--- config.mk ---
export PLATFORM = asap7
export DESIGN_NAME = program_loader
export DESIGN_NICKNAME = d
export VERILOG_FILES = /design/src/rtl/program_loader.sv
export SDC_FILE = /design/constraint.sdc
export NUM_CORES = 1
export LEC_CHECK = 0
export BUFFER_PORTS_ARGS = -buffer_cell BUFx2_ASAP7_75t_R
export CAP_MARGIN = 40
export CORE_MARGIN = 1.5
export CORE_UTILIZATION = 62
export CORNER = TC
export DETAILED_ROUTE_END_ITERATION = 12
export GPL_TIMING_DRIVEN = 0
export PLACE_DENSITY = 0.87
export SLEW_MARGIN = 5
export SYNTH_ARGS = -nofsm -noshare
export SYNTH_HDL_FRONTEND = slang
export SYNTH_SLANG_ARGS = --single-unit
--- constraint.sdc ---
# times in ps, capacitances in fF
create_clock -name clk -period 790 [get_ports clk]
set_clock_uncertainty 10 [all_clocks]
set_input_delay 197.5 -clock clk [delete_from_list [all_inputs] [get_ports clk]]
set_output_delay 197.5 -clock clk [all_outputs]
set_load 1 [all_outputs]
--- src/rtl/program_loader.sv ---
// Boot loader: parses a framed byte stream and writes little-endian 32-bit words into
// instruction or data memory, holding the CPU in reset until the frame checksum verifies.
module program_loader #(
    parameter logic [7:0] MAGIC          = 8'hA5,
    parameter int         IMEM_WORDS     = 8192,
    parameter int         DMEM_WORDS     = 131072,
    parameter int         TIMEOUT_CYCLES = 2097151
) (
    input  logic        clk,
    input  logic        reset_low,
    input  logic [7:0]  in_data,
    input  logic        in_valid,
    output logic        in_ready,
    output logic        imem_we,
    output logic [12:0] imem_addr,
    output logic [31:0] imem_wdata,
    output logic        dmem_we,
    output logic [16:0] dmem_addr,
    output logic [31:0] dmem_wdata,
    output logic        cpu_hold,
    output logic        load_done,
    output logic        load_err
);
    localparam int TO_W = $clog2(TIMEOUT_CYCLES + 1);

    typedef enum logic [2:0] {
        S_IDLE, S_TARGET, S_CNT_LO, S_CNT_HI, S_DATA, S_WRITE, S_CHECK, S_ERR
    } state_t;

    state_t          state_q, state_d;
    logic            tgt_q, tgt_d;
    logic [15:0]     cnt_q, cnt_d;
    logic [31:0]     word_q, word_d;
    logic [16:0]     waddr_q, waddr_d;
    logic [1:0]      bidx_q, bidx_d;
    logic [7:0]      chk_q, chk_d;
    logic [TO_W-1:0] idle_q, idle_d;
    logic            hold_q, hold_d;
    logic            done_q, done_d;
    logic            err_q, err_d;

    logic        accept;
    logic [15:0] cnt_in;
    logic [31:0] depth_sel;
    logic        too_big;
    logic        last_word;
    logic        timeout_hit;

    assign accept      = in_valid & in_ready;
    assign cnt_in      = {in_data, cnt_q[7:0]};
    assign depth_sel   = tgt_q ? 32'(DMEM_WORDS) : 32'(IMEM_WORDS);
    assign too_big     = {16'd0, cnt_in} > depth_sel;
    assign last_word   = (waddr_q + 17'd1) == {1'b0, cnt_q};
    assign timeout_hit = idle_q >= TO_W'(TIMEOUT_CYCLES - 1);

    always_ff @(posedge clk or negedge reset_low) begin
        if (!reset_low) state_q <= S_IDLE;
        else            state_q <= state_d;
    end

    always_comb begin
        state_d = state_q;
        case (state_q)
            S_IDLE:   if (accept && in_data == MAGIC) state_d = S_TARGET;
            S_TARGET: if (accept) state_d = (in_data[7:1] == 7'd0) ? S_CNT_LO : S_ERR;
            S_CNT_LO: if (accept) state_d = S_CNT_HI;
            S_CNT_HI: if (accept) state_d = too_big ? S_ERR : (cnt_in == 16'd0) ? S_CHECK : S_DATA;
            S_DATA:   if (accept && bidx_q == 2'd3) state_d = S_WRITE;
            S_WRITE:  state_d = last_word ? S_CHECK : S_DATA;
            S_CHECK:  if (accept) state_d = (in_data == chk_q) ? S_IDLE : S_ERR;
            S_ERR:    state_d = S_IDLE;
            default:  state_d = S_IDLE;
        endcase
        // A silent source aborts any in-progress frame; WRITE never waits on input.
        if (!accept && timeout_hit &&
            state_q inside {S_TARGET, S_CNT_LO, S_CNT_HI, S_DATA, S_CHECK})
            state_d = S_ERR;
    end

    always_comb begin
        in_ready = (state_q != S_WRITE);
        imem_we  = (state_q == S_WRITE) && !tgt_q;
        dmem_we  = (state_q == S_WRITE) &&  tgt_q;
    end

    assign imem_addr  = waddr_q[12:0];
    assign dmem_addr  = waddr_q;
    assign imem_wdata = word_q;
    assign dmem_wdata = word_q;
    assign cpu_hold   = hold_q;
    assign load_done  = done_q;
    assign load_err   = err_q;

    always_comb begin
        tgt_d   = tgt_q;
        cnt_d   = cnt_q;
        word_d  = word_q;
        waddr_d = waddr_q;
        bidx_d  = bidx_q;
        chk_d   = chk_q;
        hold_d  = hold_q;
        done_d  = 1'b0;
        err_d   = err_q;
        if (accept || state_q inside {S_IDLE, S_ERR, S_WRITE}) idle_d = '0;
        else if (idle_q != {TO_W{1'b1}})                       idle_d = idle_q + 1'b1;
        else                                                   idle_d = idle_q;
        case (state_q)
            S_IDLE: if (accept && in_data == MAGIC) begin
                hold_d  = 1'b1;
                err_d   = 1'b0;
                chk_d   = 8'd0;
                waddr_d = 17'd0;
                bidx_d  = 2'd0;
            end
            S_TARGET: if (accept) begin
                tgt_d = in_data[0];
                chk_d = chk_q ^ in_data;
            end
            S_CNT_LO: if (accept) begin
                cnt_d[7:0] = in_data;
                chk_d      = chk_q ^ in_data;
            end
            S_CNT_HI: if (accept) begin
                cnt_d[15:8] = in_data;
                chk_d       = chk_q ^ in_data;
            end
            S_DATA: if (accept) begin
                word_d = {in_data, word_q[31:8]};
                bidx_d = bidx_q + 2'd1;
                chk_d  = chk_q ^ in_data;
            end
            S_WRITE: waddr_d = waddr_q + 17'd1;
            S_CHECK: if (accept && in_data == chk_q) begin
                done_d = 1'b1;
                hold_d = 1'b0;
            end
            default: ;
        endcase
        if (state_d == S_ERR) err_d = 1'b1;
    end

    always_ff @(posedge clk or negedge reset_low) begin
        if (!reset_low) begin
            tgt_q   <= 1'b0;
            cnt_q   <= 16'd0;
            word_q  <= 32'd0;
            waddr_q <= 17'd0;
            bidx_q  <= 2'd0;
            chk_q   <= 8'd0;
            idle_q  <= '0;
            hold_q  <= 1'b0;
            done_q  <= 1'b0;
            err_q   <= 1'b0;
        end else begin
            tgt_q   <= tgt_d;
            cnt_q   <= cnt_d;
            word_q  <= word_d;
            waddr_q <= waddr_d;
            bidx_q  <= bidx_d;
            chk_q   <= chk_d;
            idle_q  <= idle_d;
            hold_q  <= hold_d;
            done_q  <= done_d;
            err_q   <= err_d;
        end
    end
endmodule

# ---- Yosys cells after proc, flatten, opt, wreduce, memory -nomap -nowiden
# Cells that the tools add are included.
dict set report word_totals {
  reg_bits 103
  input_bits 11
  output_inout_bits 100
  wordCells 101
}
dict set report op_classes {
  order_cmp 2
  mux 32
  n_eq_ne 18
  reduce_logical 32
  addsub 3
  bitwise_logic 2
}
# operator count
set ops {}
lappend ops {{$mux W21} 2}
lappend ops {{$pmux W17 S2} 1}
lappend ops {{$mux W3} 9}
lappend ops {{$pmux W3 S8} 1}
lappend ops {{$add A21 B1 Y21 const B} 1}
lappend ops {{$ge A21 B21 Y1 const B} 1}
lappend ops {{$ne A21 B21 Y1 const B} 1}
lappend ops {{$gt A16 B18 Y1} 1}
lappend ops {{$mux W18} 1}
lappend ops {{$add A17 B1 Y17 const B} 1}
lappend ops {{$eq A17 B16 Y1} 1}
lappend ops {{$mux W17} 1}
lappend ops {{$logic_not A16 Y1} 1}
lappend ops {{$mux W8} 2}
lappend ops {{$pmux W8 S2} 1}
lappend ops {{$eq A3 B3 Y1 const B} 5}
lappend ops {{$reduce_bool A2 Y1} 7}
lappend ops {{$reduce_and A2 Y1} 6}
lappend ops {{$mux W2} 5}
lappend ops {{$reduce_and A3 Y1} 3}
lappend ops {{$eq A8 B8 Y1} 1}
lappend ops {{$eq A8 B8 Y1 const B} 1}
lappend ops {{$xor A8 B8 Y8} 1}
lappend ops {{$logic_and A1 B1 Y1} 7}
lappend ops {{other kinds (18)} 28}

# ---- Logic depth before layout (Yosys ltp)
# Gate-level depths: netlist of the first run.
dict set report depth {
  depth_word 9
  ltp_mapped 8
  ltp_nobuf 7
}

# ---- Worst setup path before layout of the first run
# No wires, ideal clock.
dict set report synth_path {
  kind {register to output}
  startpoint {reg state_q[0]}
  endpoint {out dmem_we}
  setup_slack_ps 350.1
  stages_incl_launch_ff 7
  arrival_ps 232.4
  path_cell_list {DFFASRHQNx1 -> BUFx2 -> INVx1 -> AND3x1 -> INVx1 -> BUFx2 -> NOR2x1}
}
dict set report synth_between {
  elab_chain_len 2
}
# item line_no
set synth_lines {}
lappend synth_lines {{start, declared} 30} ;# state_t state_q, state_d;
lappend synth_lines {{start signal, assigned} 58} ;# else state_q <= state_d;
lappend synth_lines {{$eq A3 B3 Y1} 83} ;# dmem_we = (state_q == S_WRITE) && tgt_q;
lappend synth_lines {{$logic_and A1 B1 Y1} 83}
lappend synth_lines {{end, declared} 17} ;# output logic dmem_we,
# Every way passes these cells.

# ---- Worst setup path after layout of the first run
# Ends and elaborated chain as after synthesis.

==> run summary, run 1 <==
For the initial standard-cell utilization of the core, the log shows 0.635. The critical path goes through BUFx2 -> INVx1 -> AND3x1 -> INVx1 -> BUFx2 -> NOR2x1 -> BUFx2. The number of buffer and inverter stages on the critical path was 5.

The flow ran to the end, and the final reports show no timing, DRC or antenna violations. The number of diodes is 0, and the average cell area after synthesis is 0.138 µm². The tools report the number of warnings issued by yosys as 1. The tools report the start point of the critical path as state_q[0].

The number of synthesized register bits is 103, and the relative slew slack is 0.705. For this run, design rule violations remaining after detail routing come to 0. For this run, the leading register cell type out of synthesis is DFFASRHQNx1. The startpoint identified for the worst hold timing path is cpu_hold.

111 I/O pins were placed. Following the worst setup path forward leads to its endpoint at dmem_we. The maximum fanout along the worst path is 10, and the summed negative setup slack over all endpoints is 0 ps.

The critical path start-end classification is register to output port. The detailed router placed 6,752 vias in this run. The total global routing track utilization is 0.0992, and the chip height is 15.1 µm.

The die area was 229 µm². Setup violations remaining at the end of the flow were counted as 0. Clock latency on the worst-skew pair, taken at its later pin, is 67 ps.

The detailed-route wire length is 1.87 mm. The worst register-to-register path begins at state_q[0]. The worst register-to-register path has a setup slack of 385 ps. The congestion estimate from routability-driven global placement came to 0.552.

TritonCTS built the clock tree. Final hold analysis gives a worst-case slack of 46.5 ps. Hold buffer count at cts: 0.

The slowest stage of the critical path belongs to the cell DFFASRHQNx1. Counting stages on the worst path, the most repeated cell is BUFx2. The floorplan step set the die width to 15.1 µm. Final number of max-transition violations: 0.

Counting distinct cell types in the post-synthesis netlist gives 36. The run gives 646 µm as the detailed-routing wirelength on M2. For the worst setup slack after layout, the log shows 211 ps.

The first detailed-routing pass took 4 iterations. The worst setup path is launched from a register. In this run the worst hold path is classified as register to register.

The count of port buffers added during placement was 102; the sequential fraction of the synthesis area was 0.428. The part of the cycle the worst path needs is 0.733. The most area-hungry cell type in the Yosys netlist was DFFASRHQNx1. Post-CTS repair changed the size of 0 cells. The endpoint of the lowest-slack register-to-register path is state_q[1]. For the half-perimeter wire length after placement, the log shows 1.44 mm.

The fraction of registers with async set/reset was 1.00. The tools report the data required time at the worst endpoint as 583 ps. Entering global routing, the biggest net connects 45 pins. The first global-routing pass estimated 3.00 mm of wire.

In this run the remaining antenna-violating nets after routing total 0. Compared with the post-synthesis result, the final layout area differs by 18.4%. In the final design database the tool counted 889 nets.

For this run, the slowest stage of the critical path takes 60 ps. The number of max-capacitance violations reported came out at 0. Among cell families on the critical path, the largest total delay comes from buffers and inverters. In the routed layout, each cell is associated on average with a via count of 6.96.

Setup repair after global routing left no endpoint under its margin. Clock tree synthesis selected as its root buffer the cell BUFx4. STA puts the critical path data arrival time at 371 ps.

The number of filler instances in the final layout was 695; the synthesized cell area was 91.3 µm². Timing analysis after detailed placement gives a worst setup slack of 293 ps. The utilization of the core after routing was 0.752; the number of violations reported at the end of detailed-routing iteration 0 was 158. In this run the number of cells on the critical path is 7. The tools report the total core area as 144 µm². Counting along the longest clock path gives a buffer depth of 2.

The transition time at the pin with the least slew margin came out at 94.4 ps. The floorplan has 44 rows. The tools report the buffers inserted during post-CTS setup optimization as 0.

The share of the synthesized area in the top cell type was 0.428. The worst setup path is captured at an output port. After synthesis, the cell types taking the most area are DFFASRHQNx1, BUFx2, OA21x2, AO21x1, NAND2x1. Clock-pin slew was measured on the worst setup and hold paths at 30 ps. Dividing the detail-routed wire length by the instance count gives 1.93 µm.

Summed over all nets, wire length on M3 after detailed routing comes to 943 µm. Synthesis produced a netlist whose cell count is 661. Remaining global-route overflow: 0. The number of clock buffers added by TritonCTS is 9. The largest voltage drop on the vdd net is 1840 µV. The tools report the final hold violation count as 0.

The H-tree was split into 3 levels. The analysis attributes to cell leakage a power of 79.4 nW. The logic depth of the worst register-to-register path works out to 8. In the detailed route, the total length drawn on M4 is 216 µm. Via count of the first global-routing pass: 6,206.

Share of post-route cells with drive strength above 1: 0.384. The number of sinks driven by the clock tree is 103, and the clock period minus worst slack is 579 ps. For this design the ratio of total power to cell area is 6240 nW/µm².

For this run, the top clock speed supported by timing is 1730 MHz.
layer usage:
metal | GRT usage | vias to the layer above | part of all wire
M7 | 0 | - | 0
M6 | 0 | 0 | 0
M5 | 0.0295 | 0 | 0.035
M4 | 0.0224 | 83 | 0.12
M3 | 0.205 | 542 | 0.50
M2 | 0.225 | 3634 | 0.35
M1 | - | 2493 | -
sequential cells by signal, indices dropped and copies added (netlist names):
register / count
cpu_hold: 1
load_err: 1
idle_q: 21
dmem_wdata: 32
chk_q: 8
bidx_q: 2
dmem_addr: 17
tgt_q: 1
state_q: 3
cnt_q: 16
load_done: 1
final cells by class:
cell class	instances	area, µm²	share of cell area
Multi-Input combinational cell	399	42.6	0.394
Sequential cell	103	39.0	0.361
Timing Repair Buffer	104	8.21	0.0759
Buffer	87	6.53	0.0604
Tie cell	103	4.51	0.0417
Inverter	71	3.11	0.0287
Tap cell	88	2.57	0.0237
Clock buffer	11	1.17	0.0108
Clock inverter	4	0.379	0.00351
stage by stage:
| step | area (µm²) | cells | total power, mW |
|---|---|---|---|
| final | 108 | 970 | 0.675 |
| after global placement | 106 | 953 | 0.589 |
| after global routing | 108 | 970 | 0.700 |
| after CTS | 108 | 970 | 0.677 |
| after detailed placement | 107 | 955 | 0.598 |
| after floorplan | 95.8 | 763 | 0.506 |
power by group:
group | internal [mW] | switching, mW | leakage (nW)
sequential | 0.199 | 0.0426 | 17.0
clock | 0.0290 | 0.0514 | 1.84
combinational | 0.189 | 0.163 | 60.6
total | 0.417 | 0.257 | 79.4
how the worst min path moves through the flow:
| stage | endpoint | slack (ps) | cells after the start |
|---|---|---|---|
| after floorplan | cpu_hold | 45 | 1 |
| after global placement | cpu_hold | 47 | 1 |
| final | cpu_hold | 46 | 1 |
| after global routing | cpu_hold | 49 | 1 |
| after detailed placement | cpu_hold | 48 | 1 |
| after CTS | cpu_hold | 47 | 1 |
layout by cell type (no fill, tap or decap), types with 13 or more instances in the layout:
master,instances
DFFASRHQNx1,103
OR2x2,13
OAI21x1,21
NOR2x1,28
OR4x1,17
NAND2x1,44
AO21x1,54
OA21x2,49
OR3x1,27
AND3x1,26
INVx1,71
TIEHIx1,103
XOR2x2,18
XNOR2x2,18
BUFx2,184
AND2x2,24
cell families after synthesis:
kind of cell	after synthesis	synth area share
other	1	0.000479
flip-flops	103	0.428
AND/OR/NAND/NOR	207	0.214
buffers and inverters	158	0.106
XOR/XNOR	36	0.0632
AO/OA/AOI/OAI	156	0.189
synthesized netlist by cell type, drive strengths merged (6+ instances only):
library cell  instances
OAI21                21
OR4                  17
NOR3                  6
INV                  71
BUF                  87
XNOR2                18
AO21                 54
OR5                   6
DFFASRHQN           103
AND3                 26
NOR2                 28
AND2                 24
NAND2                44
XOR2                 18
OAI22                 8
OR2                  13
OR3                  28
OA21                 49
No activity file was read; power rests on OpenSTA's default activity.
==> run 2, diff against run 1 <==
--- a/config.mk
+++ b/config.mk
@@ -8,11 +8,11 @@
 export BUFFER_PORTS_ARGS = -buffer_cell BUFx2_ASAP7_75t_R
 export CAP_MARGIN = 40
 export CORE_MARGIN = 1.5
-export CORE_UTILIZATION = 62
+export CORE_UTILIZATION = 52
 export CORNER = TC
 export DETAILED_ROUTE_END_ITERATION = 12
 export GPL_TIMING_DRIVEN = 0
-export PLACE_DENSITY = 0.87
+export PLACE_DENSITY = 0.78
 export SLEW_MARGIN = 5
 export SYNTH_ARGS = -nofsm -noshare
 export SYNTH_HDL_FRONTEND = slang
==> constraint.sdc (replaced) <==
# times in ps, capacitances in fF
create_clock -name clk -period 520 [get_ports clk]
set_clock_uncertainty 10 [all_clocks]
set_input_delay 130 -clock clk [delete_from_list [all_inputs] [get_ports clk]]
set_output_delay 130 -clock clk [all_outputs]
set_load 1 [all_outputs]
==> run 2 against run 1 <==
Compared with the run above:
- power increased by 52%
- worst setup slack got worse by 190 ps
- critical path depth unchanged
- via count decreased by 2.2%
- critical endpoint unchanged
==> run summary, run 2 (synthesized netlist as in run 1, its figures left out) <==
The logs give 264 µm² (was 229 µm²) for the die area and 3 (unchanged) for the number of levels in the clock H-tree. Part of the cycle the worst path needs: 0.952. The tools report the type of element launching the critical path as a register (unchanged). Slowest library cell on the worst path: DFFASRHQNx1 (unchanged). The commonest non-fill, non-tap cell in the layout was BUFx2 (unchanged). The tools report the post-route antenna net violation count as 0 (unchanged). The largest delay contributor family on the critical path is buffers and inverters (unchanged).

The clock period minus worst slack is 495 ps, and the per-cell via count in the routed design is 6.75 (was 6.96). The clock transition at the registers of the reported paths was 31 ps (was 30 ps); the minimum hold slack was 48.7 ps (was 46.5 ps). The logs give 0 (unchanged) for the count of final setup violators and 6,605 (was 6,752) for the total number of vias. Count of port buffers added during placement: 102 (unchanged). The sort of element at the end of the critical path was an output port (unchanged). Half-perimeter wire length after placement: 1.38 mm (was 1.44 mm). The logs give 380 ps (was 583 ps) for the data required time at the worst endpoint and 0.570 (was 0.552) for the global placement routability congestion. The run gives 103 (unchanged) as the number of sinks driven by the clock tree. The run gives 0 (unchanged) as the final hold violation count.

The logs give 0 (unchanged) for the final number of max-transition violations and 0 ps (unchanged) for the summed negative setup slack over all endpoints. For the largest voltage drop on the vdd net, the log shows 3030 µV (was 1840 µV). The leakage power of the design was 79.8 nW (was 79.4 nW). The power per cell area came out at 9450 nW/µm² (was 6240 nW/µm²). The count of TritonRoute iterations in the first routing pass was 2 (was 4); the maximum frequency from static timing analysis was 2020 MHz. The tools report the start point of the critical path as state_q[0] (unchanged).

The initial standard-cell utilization of the core is 0.532 (was 0.635). TritonCTS built the clock tree. The horizontal die dimension is 16.3 µm (was 15.1 µm), and the number of max-capacitance violations reported is 0 (unchanged). The chip height is 16.3 µm (was 15.1 µm), and the detailed-route wire length is 1.82 mm (was 1.87 mm). The worst hold-check path type was register to register (unchanged). The relative slew slack came out at 0.724 (was 0.705).

The layout overhead on the synthesized area was 19.1% (was 18.4%); the number of diodes was 0 (unchanged). The hold buffer count at cts is 0 (unchanged), and the transition time at the pin with the least slew margin is 88.2 ps (was 94.4 ps). Worst path cell trace: BUFx2 -> INVx1 -> AND3x2 -> INVx1 -> BUFx2 -> NOR2x1 -> BUFx2 (was BUFx2 -> INVx1 -> AND3x1 -> INVx1 -> BUFx2 -> NOR2x1 -> BUFx2). The detail-routed net length per standard cell came out at 1.86 µm (was 1.93 µm). The via count of the first global-routing pass was 5,918 (was 6,206); the total global routing track utilization was 0.0833 (was 0.0992). The total core area came out at 171 µm² (was 144 µm²). The flip-flop count of the largest register after layout was 32 (unchanged). The hold path startpoint is cpu_hold (unchanged). The multi-input logic area was 42.6 µm² (about the same); the number of filler instances in the final layout was 996 (was 695). The logs give 9 (unchanged) for the total clock buffers created by CTS and 2 (unchanged) for the deepest clock path buffer count.

Number of nets in the finished design: 889 (unchanged). The critical path start-end classification is register to output port (unchanged). The maximum number of pins on one net before global-route repair came out at 46 (was 45). The delay contributed by the slowest stage of the critical path is 59 ps (was 60 ps), and the signal arrival time at the worst endpoint is 355 ps (was 371 ps).

Startpoint of the worst register-to-register path: dmem_addr[4] (was state_q[0]). The tools report the number of violations reported at the end of detailed-routing iteration 0 as 192 (was 158). The run gives 48 (was 44) as the site row count. The run finished with clean final reports. The number of remaining DRC errors came out at 0 (unchanged). The first-pass GRT wire length came out at 2.90 mm (was 3.00 mm). Logic depth of the worst register-to-register path: 8 (unchanged). The clock tree root driver cell is BUFx4 (unchanged). Setup repair after global routing left no endpoint under its margin. The maximum fanout along the worst path was 10 (unchanged). The run gives 0 (unchanged) as the remaining global-route overflow.

Leading cell types in the layout, fill and taps excluded: BUFx2, DFFASRHQNx1, TIEHIx1 (unchanged). The number of logic stages on the critical path including buffering was 7 (unchanged). For the count of boundary I/O pins, the log shows 111 (unchanged). Clock latency on the worst-skew pair: 69 ps (was 67 ps).

The cell repeated most along the worst path is BUFx2 (unchanged). The share of post-route cells with drive strength above 1 works out to 0.386 (was 0.384). The number of cells traversed by the worst hold path works out to 1 (unchanged).

The tools report the area taken by flip-flops and latches as 39.0 µm² (unchanged). Number of buffer and inverter stages on the critical path: 5 (unchanged).
-- run 2: cell count changes in the layout (fill, tap and decap cells not counted) --
cell	previous run	this run
CKINVDCx5p33	0	1
BUFx8	1	0
BUFx10	0	1
AND3x2	0	1
AND3x1	26	25
BUFx2	184	183
INVx5	2	1
INVx6	0	2
-- run 2: area by class of cell --
cell class,instances,area share
timing repair buffer,104,0.0755
clock buffer,10,0.0103
clock inverter,6,0.00764
tap,96,0.0257
buffer,87,0.0601
tie,103,0.0414
sequential,103,0.359
multi-input combinational,399,0.392
inverter,71,0.0286
-- run 2: layer usage --
layer,vias up,GRT usage,routed length (µm)
M4,65,0.0250,227
M3,435,0.165,866
M1,2494,-,-
M2,3611,0.195,673
M6,0,0,0
M7,-,0,0
M5,0,0.0227,52
-- run 2: timing repair --
| action | CTS | global route |
|---|---|---|
| resized for setup | 0 | 1 |
| setup buffers | 0 | 0 |
| endpoints found under the setup margin | 0 | 2 |
-- run 2: final timing paths --
path                                end  slack, ps
max reg2reg                  state_q[1]        118
max                             dmem_we         25
min                            cpu_hold         49
min in group asynchronous  dmem_addr[1]         53
min reg2reg                    cpu_hold         49
max in group asynchronous    idle_q[17]        362
-- run 2: per-stage QoR --
stage,power [mW],area [µm²],setup slack (ps),util,instances
after detailed placement,0.905,107,86.9,0.623,963
final,1.03,109,25.1,0.634,979
after global routing,1.07,109,7.31,0.634,979
after global placement,0.898,106,89.1,0.618,961
after CTS,1.03,109,7.22,0.634,979
after floorplan,0.768,95.8,137,-,763
-- run 2: power by group --
group / internal (mW) / total, mW / leakage (nW) / switching (mW)
logic: 0.287 / 0.528 / 60.6 / 0.241
clock network: 0.0468 / 0.132 / 2.16 / 0.0856
registers: 0.303 / 0.366 / 17.0 / 0.0636
==> run 3, diff against run 2 <==
--- a/config.mk
+++ b/config.mk
@@ -12,7 +12,7 @@
 export CORNER = TC
 export DETAILED_ROUTE_END_ITERATION = 12
 export GPL_TIMING_DRIVEN = 0
-export PLACE_DENSITY = 0.78
+export PLACE_DENSITY = 0.9
 export SLEW_MARGIN = 5
 export SYNTH_ARGS = -nofsm -noshare
 export SYNTH_HDL_FRONTEND = slang
==> run 3 against run 2 <==
Compared with the run above:
- power is 1.3% higher
- highest routed layer unchanged
- critical path type unchanged
- largest power group unchanged
- flip-flop and latch count stayed put
- utilization is 0.54 points higher
- worst setup slack worse by 9.1 ps
- count of clock-buffer cells in the layout is 1 lower
- hold slack worse by 2.5 ps
- critical path depth stayed put
- cell area is 0.86% higher
- clock power is 7% higher
==> run summary, run 3 (synthesized netlist as in run 1, its figures left out) <==
The run finished with clean final reports. The detail-routed net length per standard cell is 1.90 µm (was 1.86 µm). The tools report the site row count as 48 (unchanged).

Number of standard cells in the final layout excluding fillers: 979 (unchanged). The data required time at the worst endpoint was 380 ps (about the same). The tools report the number of diodes as 0 (unchanged). The number of sinks driven by the clock tree was 103 (unchanged); the minimum hold slack was 46.2 ps (was 48.7 ps). The signal arrival time at the worst endpoint is 364 ps (was 355 ps), and the leakage power of the design is 79.8 nW (about the same).

Initial standard-cell utilization of the core: 0.532 (unchanged). The run gives 0 (unchanged) as the remaining global-route overflow. The slowest library cell on the worst path was DFFASRHQNx1 (unchanged). The deepest clock path buffer count was 2 (unchanged); the power per cell area was 9490 nW/µm² (was 9450 nW/µm²). The detailed-route wire length was 1.86 mm (was 1.82 mm); the count of boundary I/O pins was 111 (unchanged). Total number of vias: 6,676 (was 6,605).

Summed negative setup slack over all endpoints: 0 ps (unchanged). The overall power consumption is 1.04 mW (was 1.03 mW), and the final hold violation count is 0 (unchanged). The commonest non-fill, non-tap cell in the layout was BUFx2 (unchanged). The run gives 15.9 ps (was 25.1 ps) as the worst setup slack after layout.

The flip-flop count of the largest register after layout came out at 32 (unchanged). Leading cell types in the layout, fill and taps excluded: BUFx2, DFFASRHQNx1, TIEHIx1 (unchanged). The tools report the maximum frequency from static timing analysis as 1980 MHz (was 2020 MHz). Type of element launching the critical path: a register (unchanged). The sort of element at the end of the critical path is an output port (unchanged).

The M4 routing resource usage after global routing was 0.0213 (was 0.0250); the clock period minus worst slack was 504 ps (was 495 ps). The cell repeated most along the worst path was BUFx2 (unchanged). The critical path start-end classification is register to output port (unchanged). The final number of max-transition violations was 0 (unchanged). The clock tree root driver cell was BUFx4 (unchanged).

The logs give 110 µm² (was 109 µm²) for the summed area of non-filler cells in the final layout and 0.572 (was 0.570) for the global placement routability congestion. For the post-cts sizing count, the log shows 0 (unchanged). The clock latency on the worst-skew pair was 70 ps (was 69 ps). TritonCTS built the clock tree. The logs give 107 µm² (about the same) for the area of placed instances and 0 (unchanged) for the number of remaining DRC errors.

The number of violations reported at the end of detailed-routing iteration 0 is 163 (was 192), and the clock transition at the registers of the reported paths is 35 ps (was 31 ps). The global-route layer with the greatest usage was M2 (unchanged). Delay contributed by the slowest stage of the critical path: 62 ps (was 59 ps).

The transition time at the pin with the least slew margin works out to 133 ps (was 88.2 ps). The via count of the first global-routing pass came out at 6,092 (was 5,918). The maximum number of pins on one net before global-route repair was 42 (was 46). The tools report the buffers inserted during post-CTS setup optimization as 0 (unchanged).

The total global routing track utilization was 0.0867 (was 0.0833); the M2 layer usage reported by global route was 0.207 (was 0.195). The run gives 2880 µV (was 3030 µV) as the largest voltage drop on the vdd net. For the number of nets in the finished design, the log shows 889 (unchanged). The layout overhead on the synthesized area was 20.1% (was 19.1%); the post-route antenna net violation count was 0 (unchanged). The first-pass GRT wire length is 3.02 mm (was 2.90 mm). The tools report the half-perimeter wire length after placement as 1.42 mm (was 1.38 mm). The run gives 171 µm² (unchanged) as the total core area. For the utilization of the core after routing, the log shows 0.640 (was 0.634). The die area came out at 264 µm² (unchanged). The count of final setup violators was 0 (unchanged); the M3 layer usage reported by global route was 0.170 (was 0.165).

Setup repair after global routing left no endpoint under its margin. For the total clock buffers created by CTS, the log shows 9 (unchanged). Count of port buffers added during placement: 102 (unchanged). For the count of TritonRoute iterations in the first routing pass, the log shows 4 (was 2).

The maximum fanout along the worst path is 10 (unchanged). Worst path cell trace: BUFx2 -> INVx1 -> AND3x2 -> INVx1 -> BUFx2 -> NOR2x1 -> BUFx2 (unchanged). The per-cell via count in the routed design works out to 6.82 (was 6.75). The worst hold-check path type was register to register (unchanged). Hold buffer count at cts: 0 (unchanged).

The horizontal die dimension came out at 16.3 µm (unchanged). The chip height is 16.3 µm (unchanged). The part of the cycle the worst path needs was 0.969 (was 0.952); the number of max-capacitance violations reported was 0 (unchanged). For the post-placement cell count, the log shows 963 (unchanged). The relative slew slack is 0.585 (was 0.724), and the number of filler instances in the final layout is 801 (was 996).

The number of levels in the clock H-tree was 3 (unchanged). Placement-stage worst setup slack: 88.4 ps (was 86.9 ps). Share of post-route cells with drive strength above 1: 0.386 (unchanged).
[run 3: worst paths after layout]
| kind | slack, ps | end | from | cells past startpoint |
|---|---|---|---|---|
| max reg2reg | 118 | state_q[1] | dmem_addr[0] | 8 |
| max | 16 | dmem_we | state_q[0] | 7 |
| min reg2reg | 46 | cpu_hold | cpu_hold | 1 |
| min in group asynchronous | 63 | dmem_wdata[7] | reset_low | 1 |
| max in group asynchronous | 345 | cnt_q[0] | reset_low | 2 |
| min | 46 | cpu_hold | cpu_hold | 1 |
[run 3: final cells by class]
type / instances / area, µm² / share of cell area
sequential: 103 / 39.0 / 0.356
tap: 96 / 2.80 / 0.0255
tie: 103 / 4.51 / 0.0411
inverter: 71 / 3.11 / 0.0283
clock buffer: 9 / 0.919 / 0.00838
timing repair buffer: 104 / 8.09 / 0.0738
clock inverter: 7 / 2.08 / 0.0190
multi-input combinational: 399 / 42.6 / 0.388
buffer: 87 / 6.53 / 0.0596
[run 3: power by group]
group	leakage (nW)	switching [mW]	total, mW	internal, mW
logic	60.4	0.246	0.533	0.287
registers	17.0	0.0646	0.367	0.303
clock network	2.34	0.0968	0.141	0.0440
[run 3: worst max-delay path, delay by kind of cell (launching register included)]
family	cells	cell delay, ps
and+or+nand+nor	2	68
buffers and inverters	5	160
DFF	1	61
[run 3: routing by layer]
layer | wire length (µm) | vias up
M3 | 917 | 480
M7 | 0 | -
M1 | - | 2494
M4 | 251 | 72
M5 | 63 | 0
M2 | 626 | 3630
M6 | 0 | 0
